Note: the PDK is modified. The flow below ran on IHP SG13G2 with a modified .lib file, in which the cells' delays, pin capacitances and power were randomly rescaled. The results are therefore not those of the original IHP SG13G2. The other PDK files (.lef, .gds, wire RC) are unchanged.

<file path="config.mk">
export PLATFORM = ihp-sg13g2
export DESIGN_NAME = priority_grant_decoder_flat
export DESIGN_NICKNAME = d
export VERILOG_FILES = /design/src/rtl/priority_grant_decoder_if.sv /design/src/rtl/priority_grant_decoder.sv /design/src/flat_wrapper.sv
export SDC_FILE = /design/constraint.sdc
export NUM_CORES = 1
export LEC_CHECK = 0
export ABC_CLOCK_PERIOD_IN_PS = 2500
export BUFFER_PORTS_ARGS = -buffer_cell sg13g2_buf_2
export CORE_MARGIN = 35
export CORE_UTILIZATION = 55
export CTS_BUF_LIST = sg13g2_buf_8
export CTS_CLUSTER_DIAMETER = 200
export DETAILED_ROUTE_END_ITERATION = 10
export GPL_ROUTABILITY_DRIVEN = 0
export LIB_FILES = /design/modified/sg13g2_stdcell_typ_1p20V_25C.lib
export PLACE_DENSITY = 0.76
export REMOVE_ABC_BUFFERS = 1
export SETUP_SLACK_MARGIN = 0.2
export SLEW_MARGIN = 0
export SYNTH_ARGS = -nofsm -noshare
export SYNTH_HDL_FRONTEND = slang
export SYNTH_SLANG_ARGS = --single-unit
</file>
<file path="constraint.sdc">
create_clock -name clk -period 2.5 [get_ports clk]
set_input_delay 0.5 -clock clk [delete_from_list [all_inputs] [get_ports clk]]
set_output_delay 0.5 -clock clk [all_outputs]
set_load 0.05 [all_outputs]
</file>
<file path="src/rtl/priority_grant_decoder_if.sv">
// rtl/priority_grant_decoder_if.sv - encoded request in, one-hot grant lines and status out
interface priority_grant_decoder_if;
  logic enable;
  logic in0;
  logic in1;
  logic in2;
  logic valid;
  logic a, b, c, d, e, f, g, h;
  logic busy;
  logic ack;
  logic dropped;

  modport master (
    output enable, in0, in1, in2, valid,
    input  a, b, c, d, e, f, g, h, busy, ack, dropped
  );

  modport slave (
    input  enable, in0, in1, in2, valid,
    output a, b, c, d, e, f, g, h, busy, ack, dropped
  );
endinterface

</file>
<file path="src/rtl/priority_grant_decoder.sv">
// rtl/priority_grant_decoder.sv - registered 3-to-8 grant decoder with hold time and break-before-make gap
module priority_grant_decoder #(
  parameter int HOLD_CYCLES = 4,
  parameter int CNT_W       = 8
) (
  input  logic                     clk,
  input  logic                     rst_n,
  priority_grant_decoder_if.slave  bus
);

  // A zero hold would never raise a line; treat it as a single-cycle grant.
  localparam logic [CNT_W-1:0] HOLD_LD = (HOLD_CYCLES < 1) ? CNT_W'(1) : CNT_W'(HOLD_CYCLES);

  typedef enum logic [1:0] {
    IDLE  = 2'd0,
    GRANT = 2'd1,
    GAP   = 2'd2
  } state_t;

  state_t           state_q, state_n;
  logic [CNT_W-1:0] cnt_q, cnt_n;
  logic [2:0]       idx_q, idx_n;
  logic [7:0]       grant_q, grant_n;
  logic             busy_q, busy_n;
  logic             ack_q, ack_n;
  logic             drop_q, drop_n;
  logic [2:0]       code;

  assign code = {bus.in2, bus.in1, bus.in0};

  always_ff @(posedge clk or negedge rst_n) begin
    if (!rst_n) begin
      state_q <= IDLE;
      cnt_q   <= '0;
      idx_q   <= '0;
      grant_q <= '0;
      busy_q  <= 1'b0;
      ack_q   <= 1'b0;
      drop_q  <= 1'b0;
    end else begin
      state_q <= state_n;
      cnt_q   <= cnt_n;
      idx_q   <= idx_n;
      grant_q <= grant_n;
      busy_q  <= busy_n;
      ack_q   <= ack_n;
      drop_q  <= drop_n;
    end
  end

  always_comb begin
    state_n = state_q;
    cnt_n   = cnt_q;
    idx_n   = idx_q;
    ack_n   = 1'b0;
    drop_n  = 1'b0;
    if (!bus.enable) begin
      state_n = IDLE;
      cnt_n   = '0;
    end else begin
      unique case (state_q)
        IDLE: begin
          if (bus.valid) begin
            idx_n   = code;
            cnt_n   = HOLD_LD;
            state_n = GRANT;
            ack_n   = 1'b1;
          end
        end
        GRANT: begin
          // A same-index request on the last cycle still wins over the exit to GAP.
          if (bus.valid && (code == idx_q)) begin
            cnt_n = HOLD_LD;
            ack_n = 1'b1;
          end else begin
            drop_n = bus.valid;
            if (cnt_q <= CNT_W'(1)) begin
              state_n = GAP;
            end else begin
              cnt_n = cnt_q - CNT_W'(1);
            end
          end
        end
        GAP: begin
          drop_n  = bus.valid;
          state_n = IDLE;
        end
        default: begin
          state_n = IDLE;
          cnt_n   = '0;
        end
      endcase
    end
    // Outputs are decoded from the next state so they register alongside it.
    grant_n = (state_n == GRANT) ? (8'b1 << idx_n) : 8'b0;
    busy_n  = (state_n != IDLE);
  end

  assign bus.a       = grant_q[0];
  assign bus.b       = grant_q[1];
  assign bus.c       = grant_q[2];
  assign bus.d       = grant_q[3];
  assign bus.e       = grant_q[4];
  assign bus.f       = grant_q[5];
  assign bus.g       = grant_q[6];
  assign bus.h       = grant_q[7];
  assign bus.busy    = busy_q;
  assign bus.ack     = ack_q;
  assign bus.dropped = drop_q;

endmodule

</file>
<file path="src/flat_wrapper.sv">
// flat-port wrapper written by rule: the top's interface ports become plain ports
module priority_grant_decoder_flat 
#(
  parameter int HOLD_CYCLES = 4,
  parameter int CNT_W       = 8
)
  (clk, rst_n, bus_enable, bus_in0, bus_in1, bus_in2, bus_valid, bus_a, bus_b, bus_c, bus_d, bus_e, bus_f, bus_g, bus_h, bus_busy, bus_ack, bus_dropped);
  priority_grant_decoder_if bus_i ();
  input  logic clk;
  input  logic rst_n;
  input wire logic [$bits(bus_i.enable)-1:0] bus_enable;
  input wire logic [$bits(bus_i.in0)-1:0] bus_in0;
  input wire logic [$bits(bus_i.in1)-1:0] bus_in1;
  input wire logic [$bits(bus_i.in2)-1:0] bus_in2;
  input wire logic [$bits(bus_i.valid)-1:0] bus_valid;
  output wire logic [$bits(bus_i.a)-1:0] bus_a;
  output wire logic [$bits(bus_i.b)-1:0] bus_b;
  output wire logic [$bits(bus_i.c)-1:0] bus_c;
  output wire logic [$bits(bus_i.d)-1:0] bus_d;
  output wire logic [$bits(bus_i.e)-1:0] bus_e;
  output wire logic [$bits(bus_i.f)-1:0] bus_f;
  output wire logic [$bits(bus_i.g)-1:0] bus_g;
  output wire logic [$bits(bus_i.h)-1:0] bus_h;
  output wire logic [$bits(bus_i.busy)-1:0] bus_busy;
  output wire logic [$bits(bus_i.ack)-1:0] bus_ack;
  output wire logic [$bits(bus_i.dropped)-1:0] bus_dropped;
  assign bus_i.enable = bus_enable;
  assign bus_i.in0 = bus_in0;
  assign bus_i.in1 = bus_in1;
  assign bus_i.in2 = bus_in2;
  assign bus_i.valid = bus_valid;
  assign bus_a = bus_i.a;
  assign bus_b = bus_i.b;
  assign bus_c = bus_i.c;
  assign bus_d = bus_i.d;
  assign bus_e = bus_i.e;
  assign bus_f = bus_i.f;
  assign bus_g = bus_i.g;
  assign bus_h = bus_i.h;
  assign bus_busy = bus_i.busy;
  assign bus_ack = bus_i.ack;
  assign bus_dropped = bus_i.dropped;
  priority_grant_decoder #(.HOLD_CYCLES(HOLD_CYCLES), .CNT_W(CNT_W)) u_core (.clk(clk), .rst_n(rst_n), .bus(bus_i));
endmodule
</file>
<file path="ihp-sg13g2_excerpts/config.mk">
# Excerpt of ihp-sg13g2/config.mk
# A value set with ?= is a default, which the design's own settings replace.
export DONT_USE_CELLS += \
sg13g2_lgcp_1 \
sg13g2_sighold \
sg13g2_slgcp_1 \
sg13g2_dfrbp_2
export IO_PLACER_V ?= Metal2
export IO_PLACER_H ?= Metal3
export MIN_ROUTING_LAYER    ?= Metal2
export MAX_ROUTING_LAYER    ?= Metal5
</file>
<file path="ihp-sg13g2_excerpts/tech.lef">
# Excerpt of ihp-sg13g2/lef/sg13g2_tech.lef
LAYER Metal2
  TYPE ROUTING ;
  DIRECTION VERTICAL ;
  PITCH 0.48 ;
  WIDTH 0.20 ;
END Metal2
LAYER Metal3
  TYPE ROUTING ;
  DIRECTION HORIZONTAL ;
  PITCH 0.42 ;
  WIDTH 0.20 ;
END Metal3
LAYER Metal4
  TYPE ROUTING ;
  DIRECTION VERTICAL ;
  PITCH 0.48 ;
  WIDTH 0.20 ;
END Metal4
LAYER Metal5
  TYPE ROUTING ;
  DIRECTION HORIZONTAL ;
  PITCH 0.42 ;
  WIDTH 0.20 ;
END Metal5
# Excerpt of ihp-sg13g2/lef/sg13g2_stdcell.lef
SITE CoreSite
  CLASS CORE ;
  SIZE 0.48 BY 3.78 ;
END CoreSite
</file>
<file path="ihp-sg13g2_excerpts/setRC.tcl">
# Excerpt of ihp-sg13g2/setRC.tcl
# Resistance in kohm and capacitance in pF, per um of wire. Final timing uses extracted values instead.
set_layer_rc -layer Metal2 -resistance 2.53519E-03 -capacitance 1.69121E-04
set_layer_rc -layer Metal3 -resistance 1.54329E-03 -capacitance 1.82832E-04
set_layer_rc -layer Metal4 -resistance 6.31424E-04 -capacitance 1.66454E-04
set_layer_rc -layer Metal5 -resistance 6.84051E-04 -capacitance 8.57431E-05
set_wire_rc -signal -resistance 2.07259E-03 -capacitance 1.73072E-04
set_wire_rc -clock -resistance 2.48603E-03 -capacitance 1.44812E-04
</file>
<file path="ihp-sg13g2_excerpts/modified/cells.lib">
/* modified .lib (not the original values) */
/* Excerpt of the modified library that the flow read. It holds, for a selection of cell families,
   the type with the most instances after synthesis of the first run. It also covers part of the
   worst setup path after synthesis of the first run. Some of that path's arcs have their delay
   table, with only the index points near the path's slews and loads. The other tables are samples,
   cut to their first index points. Everything else is left out. */
/* /design/modified/sg13g2_stdcell_typ_1p20V_25C.lib (modified) */
library (sg13g2_stdcell_typ_1p20V_25C) {
  delay_model : table_lookup;
  capacitive_load_unit (1,pf);
  leakage_power_unit : "1pW";
  time_unit : "1ns";
  voltage_unit : "1V";
  input_threshold_pct_fall : 50;
  input_threshold_pct_rise : 50;
  nom_voltage : 1.2;
  output_threshold_pct_fall : 50;
  output_threshold_pct_rise : 50;
  slew_lower_threshold_pct_fall : 20;
  slew_lower_threshold_pct_rise : 20;
  slew_upper_threshold_pct_fall : 80;
  slew_upper_threshold_pct_rise : 80;
  power_lut_template (POWER_7x7ds1) {
    variable_1 : input_transition_time;
    variable_2 : total_output_net_capacitance;
  }
  lu_table_template (TIMING_DELAY_7x7ds1) {
    variable_1 : input_net_transition;
    variable_2 : total_output_net_capacitance;
  }
  power_lut_template (passive_POWER_7x1ds1) {
    variable_1 : input_transition_time;
  }
  cell (sg13g2_a21oi_2) {
    area : 14.5152;
    pin (Y) {
      direction : "output";
      function : "!((A1*A2)+B1)";
      timing () {
        related_pin : "A2";
        timing_sense : negative_unate;
        timing_type : combinational;
        cell_rise (TIMING_DELAY_7x7ds1) {
          index_1 ("0.174, 0.3294");
          index_2 ("0.001, 0.0468");
          values ( \
            "0.0860269, 0.224489", \
            "0.104689, 0.269233" \
          );
        }
      }
    }
    pin (A1) {
      direction : "input";
      capacitance : 0.00662687;
      rise_capacitance : 0.00656425;
      fall_capacitance : 0.00668947;
    }
    pin (A2) {
      direction : "input";
      capacitance : 0.00693152;
      rise_capacitance : 0.00703535;
      fall_capacitance : 0.00682769;
    }
    pin (B1) {
      direction : "input";
      capacitance : 0.00642973;
      rise_capacitance : 0.00659108;
      fall_capacitance : 0.00626836;
    }
  }
  cell (sg13g2_a22oi_1) {
    area : 10.8486;
    cell_leakage_power : 73.5985;
    pin (Y) {
      direction : "output";
      function : "!((A1*A2)+(B1*B2))";
    }
    pin (A1) {
      direction : "input";
      capacitance : 0.00353812;
      rise_capacitance : 0.00351185;
      fall_capacitance : 0.00356438;
    }
    pin (A2) {
      direction : "input";
      capacitance : 0.00352909;
      rise_capacitance : 0.00358765;
      fall_capacitance : 0.00347054;
    }
    pin (B1) {
      direction : "input";
      capacitance : 0.00346317;
      rise_capacitance : 0.00361956;
      fall_capacitance : 0.0033068;
    }
    pin (B2) {
      direction : "input";
      capacitance : 0.00343754;
      rise_capacitance : 0.00350982;
      fall_capacitance : 0.00336528;
    }
  }
  cell (sg13g2_and3_1) {
    area : 12.7008;
    cell_leakage_power : 117.33;
    pin (X) {
      direction : "output";
      function : "(A*B*C)";
      timing () {
        related_pin : "A";
        timing_sense : positive_unate;
        timing_type : combinational;
        cell_rise (TIMING_DELAY_7x7ds1) {
          index_1 ("0.0186, 0.0966, 0.174");
          index_2 ("0.001, 0.0234");
          values ( \
            "0.121366, 0.223436", \
            "0.164295, 0.267054", \
            "0.195546, 0.300378" \
          );
        }
      }
    }
    pin (A) {
      direction : "input";
      capacitance : 0.00258643;
      rise_capacitance : 0.00257917;
      fall_capacitance : 0.00259369;
    }
    pin (B) {
      direction : "input";
      capacitance : 0.0025647;
      rise_capacitance : 0.00260766;
      fall_capacitance : 0.00252174;
    }
    pin (C) {
      direction : "input";
      capacitance : 0.00257293;
      rise_capacitance : 0.00262814;
      fall_capacitance : 0.00251772;
    }
  }
  cell (sg13g2_buf_2) {
    area : 9.072;
    cell_leakage_power : 188.807;
    pin (X) {
      direction : "output";
      function : "A";
      timing () {
        related_pin : "A";
        timing_sense : positive_unate;
        timing_type : combinational;
        cell_rise (TIMING_DELAY_7x7ds1) {
          index_1 ("0.0186, 0.0966");
          index_2 ("0.001, 0.0468, 0.078");
          values ( \
            "0.0756922, 0.170373, 0.229455", \
            "0.126236, 0.222376, 0.281394" \
          );
        }
      }
    }
    pin (A) {
      direction : "input";
      capacitance : 0.00340504;
      rise_capacitance : 0.0034619;
      fall_capacitance : 0.00334818;
    }
  }
  cell (sg13g2_dfrbpq_1) {
    area : 48.9888;
    cell_leakage_power : 342.046;
    pin (Q) {
      direction : "output";
      function : "IQ";
      timing () {
        related_pin : "CLK";
        timing_sense : non_unate;
        timing_type : rising_edge;
        cell_rise (TIMING_DELAY_7x7ds1) {
          index_1 ("0.0186, 0.0966, 0.174");
          index_2 ("0.001, 0.0234, 0.039");
          values ( \
            "0.165691, 0.234849, 0.280764", \
            "0.205516, 0.275284, 0.321322", \
            "0.232725, 0.302365, 0.348391" \
          );
        }
      }
    }
    pin (CLK) {
      direction : "input";
      capacitance : 0.00393295;
      rise_capacitance : 0.00421648;
      fall_capacitance : 0.00360216;
      internal_power () {
        rise_power (passive_POWER_7x1ds1) {
          index_1 ("0.0186, 0.0966");
          values ( \
            "0.0162388, 0.0156709" \
          );
        }
      }
    }
    pin (D) {
      direction : "input";
      capacitance : 0.00201586;
      rise_capacitance : 0.00200153;
      fall_capacitance : 0.0020302;
    }
    pin (RESET_B) {
      direction : "input";
      capacitance : 0.00722306;
      rise_capacitance : 0.00723716;
      fall_capacitance : 0.0072113;
    }
    ff (IQ,IQN) {
      clear : "RESET_B'";
      clocked_on : "CLK";
      next_state : "D";
    }
  }
  cell (sg13g2_inv_1) {
    area : 5.4432;
    cell_leakage_power : 44.7323;
    pin (Y) {
      direction : "output";
      function : "!(A)";
      timing () {
        related_pin : "A";
        timing_sense : negative_unate;
        timing_type : combinational;
        cell_fall (TIMING_DELAY_7x7ds1) {
          index_1 ("0.0966, 0.174");
          index_2 ("0.001, 0.0234");
          values ( \
            "0.0424621, 0.1261", \
            "0.0539353, 0.162528" \
          );
        }
      }
    }
    pin (A) {
      direction : "input";
      capacitance : 0.00395708;
      rise_capacitance : 0.0040285;
      fall_capacitance : 0.00388568;
    }
  }
  cell (sg13g2_mux2_1) {
    area : 18.144;
    cell_leakage_power : 174.901;
    pin (X) {
      direction : "output";
      function : "(!S*A0)+(S*A1)";
      timing () {
        related_pin : "A0";
        timing_sense : positive_unate;
        timing_type : combinational;
        cell_rise (TIMING_DELAY_7x7ds1) {
          index_1 ("0.0186, 0.0966, 0.174");
          index_2 ("0.001, 0.0234, 0.039");
          values ( \
            "0.122087, 0.231219, 0.299815", \
            "0.176967, 0.286613, 0.355359", \
            "0.214313, 0.325339, 0.394305" \
          );
        }
      }
    }
    pin (A0) {
      direction : "input";
      capacitance : 0.00330885;
      rise_capacitance : 0.00335938;
      fall_capacitance : 0.00325832;
    }
    pin (A1) {
      direction : "input";
      capacitance : 0.00343269;
      rise_capacitance : 0.00348301;
      fall_capacitance : 0.00338236;
    }
    pin (S) {
      direction : "input";
      capacitance : 0.00600987;
      rise_capacitance : 0.00606494;
      fall_capacitance : 0.0059548;
    }
  }
  cell (sg13g2_nand2_1) {
    area : 7.2576;
    cell_leakage_power : 86.1203;
    pin (Y) {
      direction : "output";
      function : "!(A*B)";
      timing () {
        related_pin : "A";
        timing_sense : negative_unate;
        timing_type : combinational;
        cell_fall (TIMING_DELAY_7x7ds1) {
          index_1 ("0.174, 0.3294, 0.6408");
          index_2 ("0.001, 0.0234, 0.039");
          values ( \
            "0.105894, 0.323929, 0.435006", \
            "0.134168, 0.41402, 0.544328", \
            "0.174263, 0.546957, 0.713222" \
          );
        }
      }
    }
    pin (A) {
      direction : "input";
      capacitance : 0.0032611;
      rise_capacitance : 0.00330823;
      fall_capacitance : 0.00321397;
    }
    pin (B) {
      direction : "input";
      capacitance : 0.00336528;
      rise_capacitance : 0.00349851;
      fall_capacitance : 0.00323203;
    }
  }
  cell (sg13g2_nor2b_2) {
    area : 12.7008;
    pin (Y) {
      direction : "output";
      function : "!(A+!B_N)";
      timing () {
        related_pin : "B_N";
        timing_sense : positive_unate;
        timing_type : combinational;
        cell_rise (TIMING_DELAY_7x7ds1) {
          index_1 ("0.0186, 0.0966");
          index_2 ("0.001, 0.0468");
          values ( \
            "0.128834, 0.35093", \
            "0.191198, 0.413488" \
          );
        }
      }
    }
    pin (A) {
      direction : "input";
      capacitance : 0.00839404;
      rise_capacitance : 0.00862541;
      fall_capacitance : 0.00816269;
    }
    pin (B_N) {
      direction : "input";
      capacitance : 0.0039671;
      rise_capacitance : 0.00403303;
      fall_capacitance : 0.00390116;
    }
  }
  cell (sg13g2_nor4_1) {
    area : 10.8864;
    cell_leakage_power : 77.8142;
    pin (Y) {
      direction : "output";
      function : "!(A+B+C+D)";
      timing () {
        related_pin : "A";
        timing_sense : negative_unate;
        timing_type : combinational;
        cell_rise (TIMING_DELAY_7x7ds1) {
          index_1 ("0.0186, 0.0966, 0.174");
          index_2 ("0.001, 0.0234");
          values ( \
            "0.190027, 0.627467", \
            "0.231504, 0.670224", \
            "0.25914, 0.70189" \
          );
        }
      }
      internal_power () {
        related_pin : "D";
        rise_power (POWER_7x7ds1) {
          index_1 ("0.0186, 0.0966");
          index_2 ("0.001, 0.0234");
          values ( \
            "0.00561333, 0.00609136", \
            "0.00535008, 0.00573117" \
          );
        }
      }
    }
    pin (A) {
      direction : "input";
      capacitance : 0.00442039;
      rise_capacitance : 0.00436955;
      fall_capacitance : 0.00447121;
    }
    pin (B) {
      direction : "input";
      capacitance : 0.00444444;
      rise_capacitance : 0.00443093;
      fall_capacitance : 0.00445794;
    }
    pin (C) {
      direction : "input";
      capacitance : 0.00439905;
      rise_capacitance : 0.00441953;
      fall_capacitance : 0.00437855;
    }
    pin (D) {
      direction : "input";
      capacitance : 0.00419223;
      rise_capacitance : 0.0043282;
      fall_capacitance : 0.00405628;
    }
  }
  cell (sg13g2_o21ai_1) {
    area : 9.072;
    cell_leakage_power : 68.3856;
    pin (Y) {
      direction : "output";
      function : "!((A1+A2)*B1)";
      timing () {
        related_pin : "A1";
        timing_sense : negative_unate;
        timing_type : combinational;
        cell_rise (TIMING_DELAY_7x7ds1) {
          index_1 ("0.0186, 0.0966");
          index_2 ("0.001, 0.0234");
          values ( \
            "0.0909044, 0.304133", \
            "0.129674, 0.348204" \
          );
        }
      }
      internal_power () {
        related_pin : "B1";
        rise_power (POWER_7x7ds1) {
          index_1 ("0.0186, 0.0966, 0.174");
          index_2 ("0.001, 0.0234");
          values ( \
            "0.00182971, 0.00238457", \
            "0.00166401, 0.00212956", \
            "0.00182421, 0.00197327" \
          );
        }
      }
    }
    pin (A1) {
      direction : "input";
      capacitance : 0.00485503;
      rise_capacitance : 0.00498842;
      fall_capacitance : 0.00472164;
    }
    pin (A2) {
      direction : "input";
      capacitance : 0.00481046;
      rise_capacitance : 0.00507966;
      fall_capacitance : 0.00454127;
    }
    pin (B1) {
      direction : "input";
      capacitance : 0.00462187;
      rise_capacitance : 0.00475145;
      fall_capacitance : 0.00449228;
    }
  }
  cell (sg13g2_or4_1) {
    area : 14.5152;
    cell_leakage_power : 106.734;
    pin (X) {
      direction : "output";
      function : "(A+B+C+D)";
      timing () {
        related_pin : "A";
        timing_sense : positive_unate;
        timing_type : combinational;
        cell_rise (TIMING_DELAY_7x7ds1) {
          index_1 ("0.0186, 0.0966");
          index_2 ("0.001, 0.0234");
          values ( \
            "0.0925435, 0.187952", \
            "0.151563, 0.246762" \
          );
        }
      }
    }
    pin (A) {
      direction : "input";
      capacitance : 0.00300191;
      rise_capacitance : 0.00301718;
      fall_capacitance : 0.00298663;
    }
    pin (B) {
      direction : "input";
      capacitance : 0.00289669;
      rise_capacitance : 0.00293741;
      fall_capacitance : 0.00285599;
    }
    pin (C) {
      direction : "input";
      capacitance : 0.00285869;
      rise_capacitance : 0.00291783;
      fall_capacitance : 0.00279957;
    }
    pin (D) {
      direction : "input";
      capacitance : 0.00276346;
      rise_capacitance : 0.00288442;
      fall_capacitance : 0.00264249;
    }
  }
  cell (sg13g2_xnor2_1) {
    area : 14.5152;
    cell_leakage_power : 95.4358;
    pin (Y) {
      direction : "output";
      function : "!(A^B)";
      timing () {
        related_pin : "A";
        timing_sense : non_unate;
        timing_type : combinational;
        cell_rise (TIMING_DELAY_7x7ds1) {
          index_1 ("0.0186, 0.0966, 0.174");
          index_2 ("0.001, 0.0234");
          values ( \
            "0.0652753, 0.223698", \
            "0.0983254, 0.2623", \
            "0.118857, 0.29564" \
          );
        }
      }
    }
    pin (A) {
      direction : "input";
      capacitance : 0.00820781;
      rise_capacitance : 0.00825627;
      fall_capacitance : 0.00815936;
    }
    pin (B) {
      direction : "input";
      capacitance : 0.00742893;
      rise_capacitance : 0.00746003;
      fall_capacitance : 0.00739783;
    }
  }
}
</file>
Results with the modified .lib:
The excerpt's cells in the synthesized netlist of the first run
{"cell_type": "dfrbpq_1", "n": 24, "area_um2": 1175.7}
{"cell_type": "o21ai_1", "n": 9, "area_um2": 81.6}
{"cell_type": "nand2_1", "n": 9, "area_um2": 65.3}
{"cell_type": "nor4_1", "n": 8, "area_um2": 87.1}
{"cell_type": "inv_1", "n": 5, "area_um2": 27.2}
{"cell_type": "xnor2_1", "n": 3, "area_um2": 43.5}
{"cell_type": "and3_1", "n": 3, "area_um2": 38.1}
{"cell_type": "a22oi_1", "n": 3, "area_um2": 32.5}
{"cell_type": "buf_2", "n": 3, "area_um2": 27.2}
{"cell_type": "mux2_1", "n": 2, "area_um2": 36.3}
{"cell_type": "or4_1", "n": 2, "area_um2": 29.0}
{"cell_type": "a21oi_2", "n": 1, "area_um2": 14.5}
{"cell_type": "nor2b_2", "n": 1, "area_um2": 12.7}
{"cell_type": "types not in the excerpt (18)", "n": 46, "area_um2": 459.0}
{"cell_type": "total", "n": 119, "area_um2": 2130.0}

Worst setup path after synthesis of the first run, arc by arc
No wires, ideal clock.
{"block": "synth_launch", "kind": "input to register", "input_arrival_ns": 0.5000}
{"cell_type": "nor2b_2", "arc": "B_N -> Y", "edge_in_out": "rise -> rise", "input_transition_ns": 0.0000, "fanout": 7, "load_pF": 0.0221, "arc_delay_ns": 0.2163}
{"cell_type": "nand2_1", "arc": "A -> Y", "edge_in_out": "rise -> fall", "input_transition_ns": 0.1878, "fanout": 2, "load_pF": 0.0128, "arc_delay_ns": 0.2260}
{"cell_type": "a21oi_2", "arc": "A2 -> Y", "edge_in_out": "fall -> rise", "input_transition_ns": 0.1778, "fanout": 5, "load_pF": 0.0215, "arc_delay_ns": 0.1488}
{"cell_type": "inv_1", "arc": "A -> Y", "edge_in_out": "rise -> fall", "input_transition_ns": 0.1149, "fanout": 5, "load_pF": 0.0200, "arc_delay_ns": 0.1210}
{"cell_type": "nor4_1", "arc": "A -> Y", "edge_in_out": "fall -> rise", "input_transition_ns": 0.0894, "fanout": 1, "load_pF": 0.0020, "arc_delay_ns": 0.2473}
{"block": "synth_capture", "arrival_time_ns": 1.4594, "required_time_ns": 2.3208, "path_slack_ns": 0.8615}

Results with the modified .lib:
==> impl_metrics.tcl, run 1 <==
set metrics [dict create \
    fin_tns_setup_ns 0 \
    cpPeakStageDelay_ns 0.40 \
    netlist_top_cells_area "dfrbpq_1, nor4_1, o21ai_1, nand4_1, nand3_1" \
    crit_required_ns 2.50 \
    cts_buffers 5 \
    grt-ovfl-total 0 \
    dieArea_um2 17500 \
    well_tap_count 0 \
    seq_area_frac_synth_pct 55.2 \
    reg2reg_slack_ns 0.60 \
    syn-instance-count 119 \
    row_count 15 \
    crit_fanout 8 \
    ir_worst_vdd_mv 5.48 \
    wl_um 3920 \
    ant_nets 0 \
    relSlewSlack_pct 84.3 \
    maxCapViolations 0 \
    synth_warnings 1 \
    synth_area_um2 2130 \
    cts.sinks 24 \
    worst_slew_pin_slew_ns 0.394 \
    grt_usage_pct 3.06 \
    viasPerCell 6.84 \
    status "finished, final reports clean" \
    wl_per_cell_um 27.6 \
    postSynthAreaPerCell_um2 17.9 \
    period_minus_slack_ns 2.05 \
    startpoint_type "input port" \
    cts-root-buf "buf_8" \
    whs_endpoint "u_core.cnt_q[4]" \
    num_vias 971 \
    drt-metal2-wl_um 1940 \
    cts_tree "done" \
    synth_seq_cells 24 \
    clockBufferDepth 2 \
    cts_max_level 2 \
    reg2reg_depth 5 \
    hold_path.class "register to register" \
    timing.hold.ws_ns 0.403 \
    p_per_area_nw_per_um2 637 \
    ys_types 31 \
    first_iter_violations 109 \
    place_hpwl_um 3070 \
    setup_viol 0 \
    cts_resized 0 \
    io_pins 18 \
    rsz0062_at_grt "no" \
    area_delta_synth_final_pct 12.1 \
    slew_violations 0 \
    insertion_delay_ns 0.21 \
    finalNetCount 151 \
    leakage_nw 81.4 \
    fmax_ghz 0.488 \
    grt_pass1_wl_um 6030 \
    fp.coreArea_um2 3510 \
    min_from "u_core.cnt_q[4]" \
    wl_metal3_um 1860 \
    drv_fanout 0 \
    cts.clk_slew.worst_paths_ns 0.04 \
    post-route-drc-count 0 \
    antenna_found_initial 0 \
    yosys.area.top_type "dfrbpq_1" \
    grt_max_degree 9 \
    skew_ns 0.00376 \
    fin_crit_sh_pct 81.9 \
    hold_depth 2 \
    r2r_start "u_core.idx_q[0]" \
    postLayoutCoreUtil_pct 68.0 \
    drive_gt1_share_pct 19.7 \
    initial_utilization_pct 60.7 \
    path_cells "buf_2 -> xnor2_1 -> nand4_1 -> and3_1 -> buf_1 -> nor4_1" \
    antennaDiodeCount 0 \
    die_w_um 132 \
    cpMaxStageDelayCell "nand4_1" \
    hold_viol_final 0 \
    holdBufCountCts 0 \
    synth_top_area_share_pct 55.2 \
    worstReg2RegEnd "u_core.grant_q[0]" \
    grt_pass1_vias 941 \
    postCtsSetupRepairBufs 0 \
    critPathKind "input port to register" \
    worst_ep_arrival_time_ns 2.04 \
    wl_metal4_um 119 \
    cp-end-kind "register" \
    numPortBuffers 17 \
    num-fill-cells 167 \
    first_pass_iters 4 \
    die_y_um 132 \
]
-- power by group --
group / switching [mW] / internal [mW] / total (mW)
Sequential: 0.0387 / 0.890 / 0.928
Clock: 0.113 / 0.150 / 0.264
Combinational: 0.202 / 0.126 / 0.328
Total: 0.353 / 1.17 / 1.52
-- logic make-up (layout without fill, tap and decap cells) --
| kind of cell | Yosys count | after routing | share of synthesized area, % |
|---|---|---|---|
| compound gates | 16 | 16 | 7.32 |
| xor+xnor | 3 | 3 | 2.04 |
| simple gates | 62 | 62 | 29.0 |
| buf+inv | 12 | 35 | 4.69 |
| mux | 2 | 2 | 1.70 |
| flops | 24 | 24 | 55.2 |
-- registers in the layout, summed over array words and instances (netlist names) --
register            cells
u_core.bus.ack          1
u_core.bus.busy         1
u_core.bus.dropped      1
u_core.cnt_q            8
u_core.grant_q          8
u_core.idx_q            3
u_core.state_q          2
-- worst max-delay path: cells and delay by family --
family | cells | cell delay (ns)
simple gates | 3 | 1.04
buf+inv | 2 | 0.33
xor+xnor | 1 | 0.16
-- how the worst max path moves through the flow --
stage               start           endpoint  depth (start not counted)
2_1_floorplan     bus_in2  u_core.grant_q[6]                          4
3_3_place_gp   bus_enable  u_core.grant_q[0]                          6
3_5_place_dp      bus_in1  u_core.grant_q[0]                          6
4_1_cts           bus_in1  u_core.grant_q[0]                          6
5_1_grt           bus_in1  u_core.grant_q[0]                          6
6_report          bus_in1  u_core.grant_q[0]                          6
-- area by class of cell --
type / count / area (µm²) / share of cell area [%]
sequential: 24 / 1180 / 49.2
inverter: 6 / 34.5 / 1.44
multi-input combinational: 83 / 855 / 35.8
clock buffer: 5 / 118 / 4.94
timing repair buffer: 24 / 205 / 8.59
-- per-layer routing --
metal | up-vias | share of wire (%) | GRT usage (%)
Metal1 | 501 | - | -
Metal2 | 442 | 50 | 7.16
Metal3 | 28 | 47 | 5.25
Metal4 | 0 | 3.0 | 0
Metal5 | - | 0 | 0
-- cell usage after synthesis, drive strengths merged --
master and n:
a21oi 4, a22oi 3, and2 1, and3 3, and4 1, buf 6, dfrbpq 24, inv 6
mux2 2, nand2 9, nand2b 5, nand3 8, nand3b 2, nand4 7, nor2 6, nor2b 2
nor3 4, nor4 8, o21ai 9, or2 2, or3 2, or4 2, xnor2 3
-- cell usage in the layout, fill, tap and decap left out, types with 4 or more instances in the layout --
| cell type | count |
|---|---|
| dfrbpq_1 | 24 |
| nor3_1 | 4 |
| o21ai_1 | 9 |
| buf_8 | 5 |
| nand2b_1 | 4 |
| nor2_1 | 5 |
| nor4_1 | 8 |
| nand4_1 | 7 |
| inv_1 | 5 |
| nand3_1 | 8 |
| buf_1 | 7 |
| nand2_1 | 9 |
| buf_2 | 17 |
-- through the flow --
step / cell area, µm² / instances / setup WS [ns] / power [mW]
after global routing: 2390 / 142 / 0.345 / 1.56
after CTS: 2390 / 142 / 0.492 / 1.52
after floorplan: 2060 / 113 / 0.388 / 1.18
after detailed placement: 2270 / 137 / 0.328 / 1.26
after global placement: 2270 / 137 / 0.407 / 1.25
final: 2390 / 142 / 0.452 / 1.52
Power figures use the tool's default switching activity.
==> run 2, diff against run 1 <==
- ABC_CLOCK_PERIOD_IN_PS: 2500 -> 2000
- clock period: 2.5 -> 2 ns (I/O delays scaled with it)
Results with the modified .lib:
==> impl_metrics.tcl, run 2 (synthesized netlist as in run 1, its figures left out) <==
set metrics [dict create \
    crit_required_ns 2.01 \
    viasPerCell 6.77 \
    rsz0062_at_grt "no" \
    well_tap_count 0 \
    finalNetCount 154 \
    worst_ep_arrival_time_ns 1.69 \
    place_hpwl_um 3060 \
    initial_utilization_pct 60.7 \
    postCtsSetupRepairBufs 0 \
    cts.sinks 24 \
    relSlewSlack_pct 84.5 \
    drt-metal2-wl_um 1950 \
    grt_usage_pct 3.08 \
    power_mw 1.91 \
    holdBufCountCts 0 \
    post-route-drc-count 0 \
    leakage_nw 79.1 \
    final_cell_mix "dfrbpq_1, buf_2, buf_1" \
    area_delta_synth_final_pct 14.0 \
    wl_metal3_um 1850 \
    routed.top_layer "Metal4" \
    period_minus_slack_ns 1.69 \
    cts_buffers 5 \
    dieArea_um2 17500 \
    row_count 15 \
    fin_ws_ns 0.315 \
    first_pass_iters 4 \
    die_w_um 132 \
    fmax_ghz 0.593 \
    maxCapViolations 0 \
    drv_fanout 0 \
    fp.coreArea_um2 3510 \
    wl_metal4_um 70 \
    first_iter_violations 63 \
    ant_nets 0 \
    io_pins 18 \
    worst_slew_pin_slew_ns 0.388 \
    cts_max_level 2 \
    crit_fanout 7 \
    grt_max_degree 9 \
    critPathKind "input port to register" \
    drive_gt1_share_pct 22.1 \
    wl_um 3870 \
    clockBufferDepth 2 \
    insertion_delay_ns 0.21 \
    layout_commonest_cell "dfrbpq_1" \
    num-fill-cells 164 \
    setup_viol 0 \
    cpMaxStageDelayCell "nor4_1" \
    postLayoutCoreUtil_pct 69.1 \
    numPortBuffers 17 \
    dp_cells 140 \
    dpl_worst_slack_ns -0.0652 \
    slew_violations 0 \
    cts-root-buf "buf_8" \
    num_vias 982 \
    cts_tree "done" \
    cp-end-kind "register" \
    p_per_area_nw_per_um2 788 \
    grt_pass1_vias 1009 \
    path_cells "buf_2 -> nor2b_2 -> nand2_2 -> a21oi_2 -> inv_1 -> nor4_1" \
    startpoint_type "input port" \
    antennaDiodeCount 0 \
    instances_no_fill 145 \
    wl_per_cell_um 26.7 \
    fin_crit_sh_pct 84.3 \
    antenna_found_initial 0 \
    largestRegisters "u_core.cnt_q: 8 flops, u_core.grant_q: 8 flops, u_core.idx_q: 3 flops" \
    cts.clk_slew.worst_paths_ns 0.04 \
    grt_pass1_wl_um 6180 \
    hold_viol_final 0 \
    die_y_um 132 \
    skew_ns 0.00206 \
    ir_worst_vdd_mv 14.5 \
    cpPeakStageDelay_ns 0.35 \
    reg2reg_slack_ns 0.34 \
    status "finished, final reports clean" \
    hold_path.class "register to register" \
    grt-ovfl-total 0 \
]
run 2: timing repair:
item	in CTS	in global routing
pin swaps	0	0
endpoints found under the setup margin	2	2
hold endpoints to repair	0	0
resized for setup	2	2
run 2: final timing paths:
check                      depth (start not counted)                 to               from
hold / removal                                     2    u_core.cnt_q[7]    u_core.cnt_q[7]
min in group asynchronous                          1  u_core.grant_q[1]              rst_n
max in group asynchronous                          2    u_core.cnt_q[6]              rst_n
setup / recovery                                   6  u_core.grant_q[0]          bus_valid
hold reg to reg                                    2    u_core.cnt_q[7]    u_core.cnt_q[7]
setup reg to reg                                   5  u_core.grant_q[0]  u_core.state_q[0]
run 2: area by class of cell:
class | count | area (µm²) | area share, %
Inverter | 6 | 34.5 | 1.42
Timing Repair Buffer | 27 | 227 | 9.34
Sequential cell | 24 | 1180 | 48.4
Multi-Input combinational cell | 83 | 873 | 35.9
Clock buffer | 5 | 118 | 4.86
run 2: report_power, final:
part	total, mW	switching (mW)	internal [mW]
Clock	0.328	0.140	0.188
Combinational	0.419	0.255	0.163
Sequential	1.17	0.0529	1.11
Total	1.91	0.448	1.46
run 2: per-layer routing:
layer,up-vias,global-route usage [%]
Metal1,499,-
Metal2,463,7.09
Metal4,0,0
Metal3,20,5.40
Metal5,-,0
run 2: per-stage QoR:
stage          instance area [µm²]  hold WS, ns  setup TNS (ns)
2_1_floorplan                 2060        0.362         -0.0626
3_3_place_gp                  2290        0.393               0
3_5_place_dp                  2290        0.415          -0.104
4_1_cts                       2420        0.429               0
5_1_grt                       2430        0.475               0
6_report                      2430        0.436               0
run 2: worst max-delay path, delay by kind of cell:
kind / cells / cell delay [ns]
simple gates: 3 / 0.82
buf+inv: 2 / 0.31
compound gates: 1 / 0.16
==> run 3, diff against run 2 <==
- ABC_CLOCK_PERIOD_IN_PS: 2000 -> 1500
- CORE_UTILIZATION: 55 -> 52
- PLACE_DENSITY: 0.76 -> 0.75
- clock period: 2 -> 1.5 ns (I/O delays scaled with it)
Results with the modified .lib:
==> impl_metrics.tcl, run 3 (synthesized netlist as in run 1, its figures left out) <==
set metrics [dict create \
    first_pass_iters 4 \
    cts_max_level 2 \
    cts-root-buf "buf_8" \
    hold_viol_final 0 \
    fin_tns_setup_ns -0.293 \
    wl_um 4800 \
    fin_ws_ns -0.0754 \
    relSlewSlack_pct 85.5 \
    die_w_um 134 \
    crit_fanout 5 \
    first_iter_violations 64 \
    startpoint_type "register" \
    insertion_delay_ns 0.21 \
    grt_pass1_vias 1111 \
    dpl_worst_slack_ns -0.214 \
    drive_gt1_share_pct 36.1 \
    slew_violations 0 \
    cpPeakStageDelay_ns 0.34 \
    cts.clk_slew.worst_paths_ns 0.04 \
    ant_nets 0 \
    p_per_area_nw_per_um2 978 \
    cpMaxStageDelayCell "and2_2" \
    clockBufferDepth 2 \
    dieArea_um2 18000 \
    numPortBuffers 17 \
    use_metal4_pct 0.0757 \
    fin_crit_sh_pct 105 \
    dp_cells 167 \
    cts_tree "done" \
    cp-end-kind "register" \
    postLayoutCoreUtil_pct 74.6 \
    setup_viol 12 \
    grt-ovfl-total 0 \
    well_tap_count 0 \
    io_pins 18 \
    antennaDiodeCount 0 \
    grt_max_degree 9 \
    cts.sinks 24 \
    skew_ns 0.00329 \
    grt_usage_pct 3.50 \
    rsz0062_at_grt "yes" \
    place_hpwl_um 3310 \
    fp.coreArea_um2 3860 \
    finalNetCount 192 \
    num_vias 1156 \
    worst_slew_pin_slew_ns 0.364 \
    crit_required_ns 1.53 \
    antenna_found_initial 0 \
    die_y_um 134 \
    path_cells "nand2b_2 -> o21ai_1 -> and2_2 -> inv_4 -> nor4_2" \
    drv_fanout 0 \
    metal3_usage_pct 4.87 \
    wl_per_cell_um 26.2 \
    viasPerCell 6.32 \
    maxCapViolations 0 \
    violations "setup timing" \
    instances_no_fill 183 \
    layout_commonest_cell "buf_1" \
    fmax_ghz 0.635 \
    status "complete, but fails checks" \
    cts_buffers 5 \
    row_count 16 \
    holdBufCountCts 0 \
    grt-busiest-layer "Metal2" \
    post-route-drc-count 0 \
    largestRegisters "u_core.cnt_q: 8 flops, u_core.grant_q: 8 flops, u_core.idx_q: 3 flops" \
    critPathKind "register to register" \
    grt_pass1_wl_um 7110 \
    ir_worst_vdd_mv 13.8 \
    timing.hold.ws_ns 0.401 \
    final_cell_mix "buf_1, buf_2, dfrbpq_1" \
    period_minus_slack_ns 1.58 \
    area_delta_synth_final_pct 35.3 \
    hold_path.class "input port to asynchronous set/reset pin" \
    initial_utilization_pct 55.2 \
    leakage_nw 79.7 \
    worst_ep_arrival_time_ns 1.61 \
    use_metal2_pct 9.59 \
]
[run 3: layer usage]
metal | routed length [µm] | share of wire (%)
Metal2 | 2740 | 57
Metal3 | 1830 | 38
Metal4 | 228 | 4.8
Metal5 | 0 | 0
[run 3: critical path, delay by kind of cell (launching register included)]
family	cells	cell delay, ns
AOI/OAI and AO/OA	1	0.26
DFF	1	0.22
buffers and inverters	1	0.08
and+or+nand+nor	3	0.84
[run 3: cell type report]
cell class | count | area [µm²]
flip-flops and latches | 24 | 1180
inverters | 6 | 38.1
fillers | 161 | 980
clock buffers | 5 | 118
multi-input cells | 83 | 976
repair buffers | 65 | 564
[run 3: report_power, final]
part | internal, mW | switching [mW] | total (mW)
logic | 0.352 | 0.475 | 0.827
registers | 1.50 | 0.0577 | 1.55
clock network | 0.251 | 0.188 | 0.439
[run 3: stage by stage]
stage | power [mW] | cell area [µm²]
2_1_floorplan | 1.96 | 2060
3_3_place_gp | 2.18 | 2500
3_5_place_dp | 2.20 | 2500
4_1_cts | 2.73 | 2790
5_1_grt | 2.89 | 2880
6_report | 2.82 | 2880
[run 3: what timing repair did]
item                       4_1_cts  5_1_grt
pin swaps                       12       18
setup endpoints to repair       19       20
setup buffers                    9        2
gates resized for setup         20       16
[run 3: final timing paths]
path,start,to,slack (ns),cells past startpoint
worst min register to register,u_core.cnt_q[7],u_core.cnt_q[7],0.42,2
worst max register to register,u_core.state_q[1],u_core.grant_q[0],-0.08,5
min in group clk,u_core.cnt_q[7],u_core.cnt_q[7],0.42,2
max in group asynchronous,rst_n,u_core.grant_q[3],0.63,2
worst min-delay path,rst_n,u_core.cnt_q[6],0.40,1
worst max-delay path,u_core.state_q[1],u_core.grant_q[0],-0.08,5
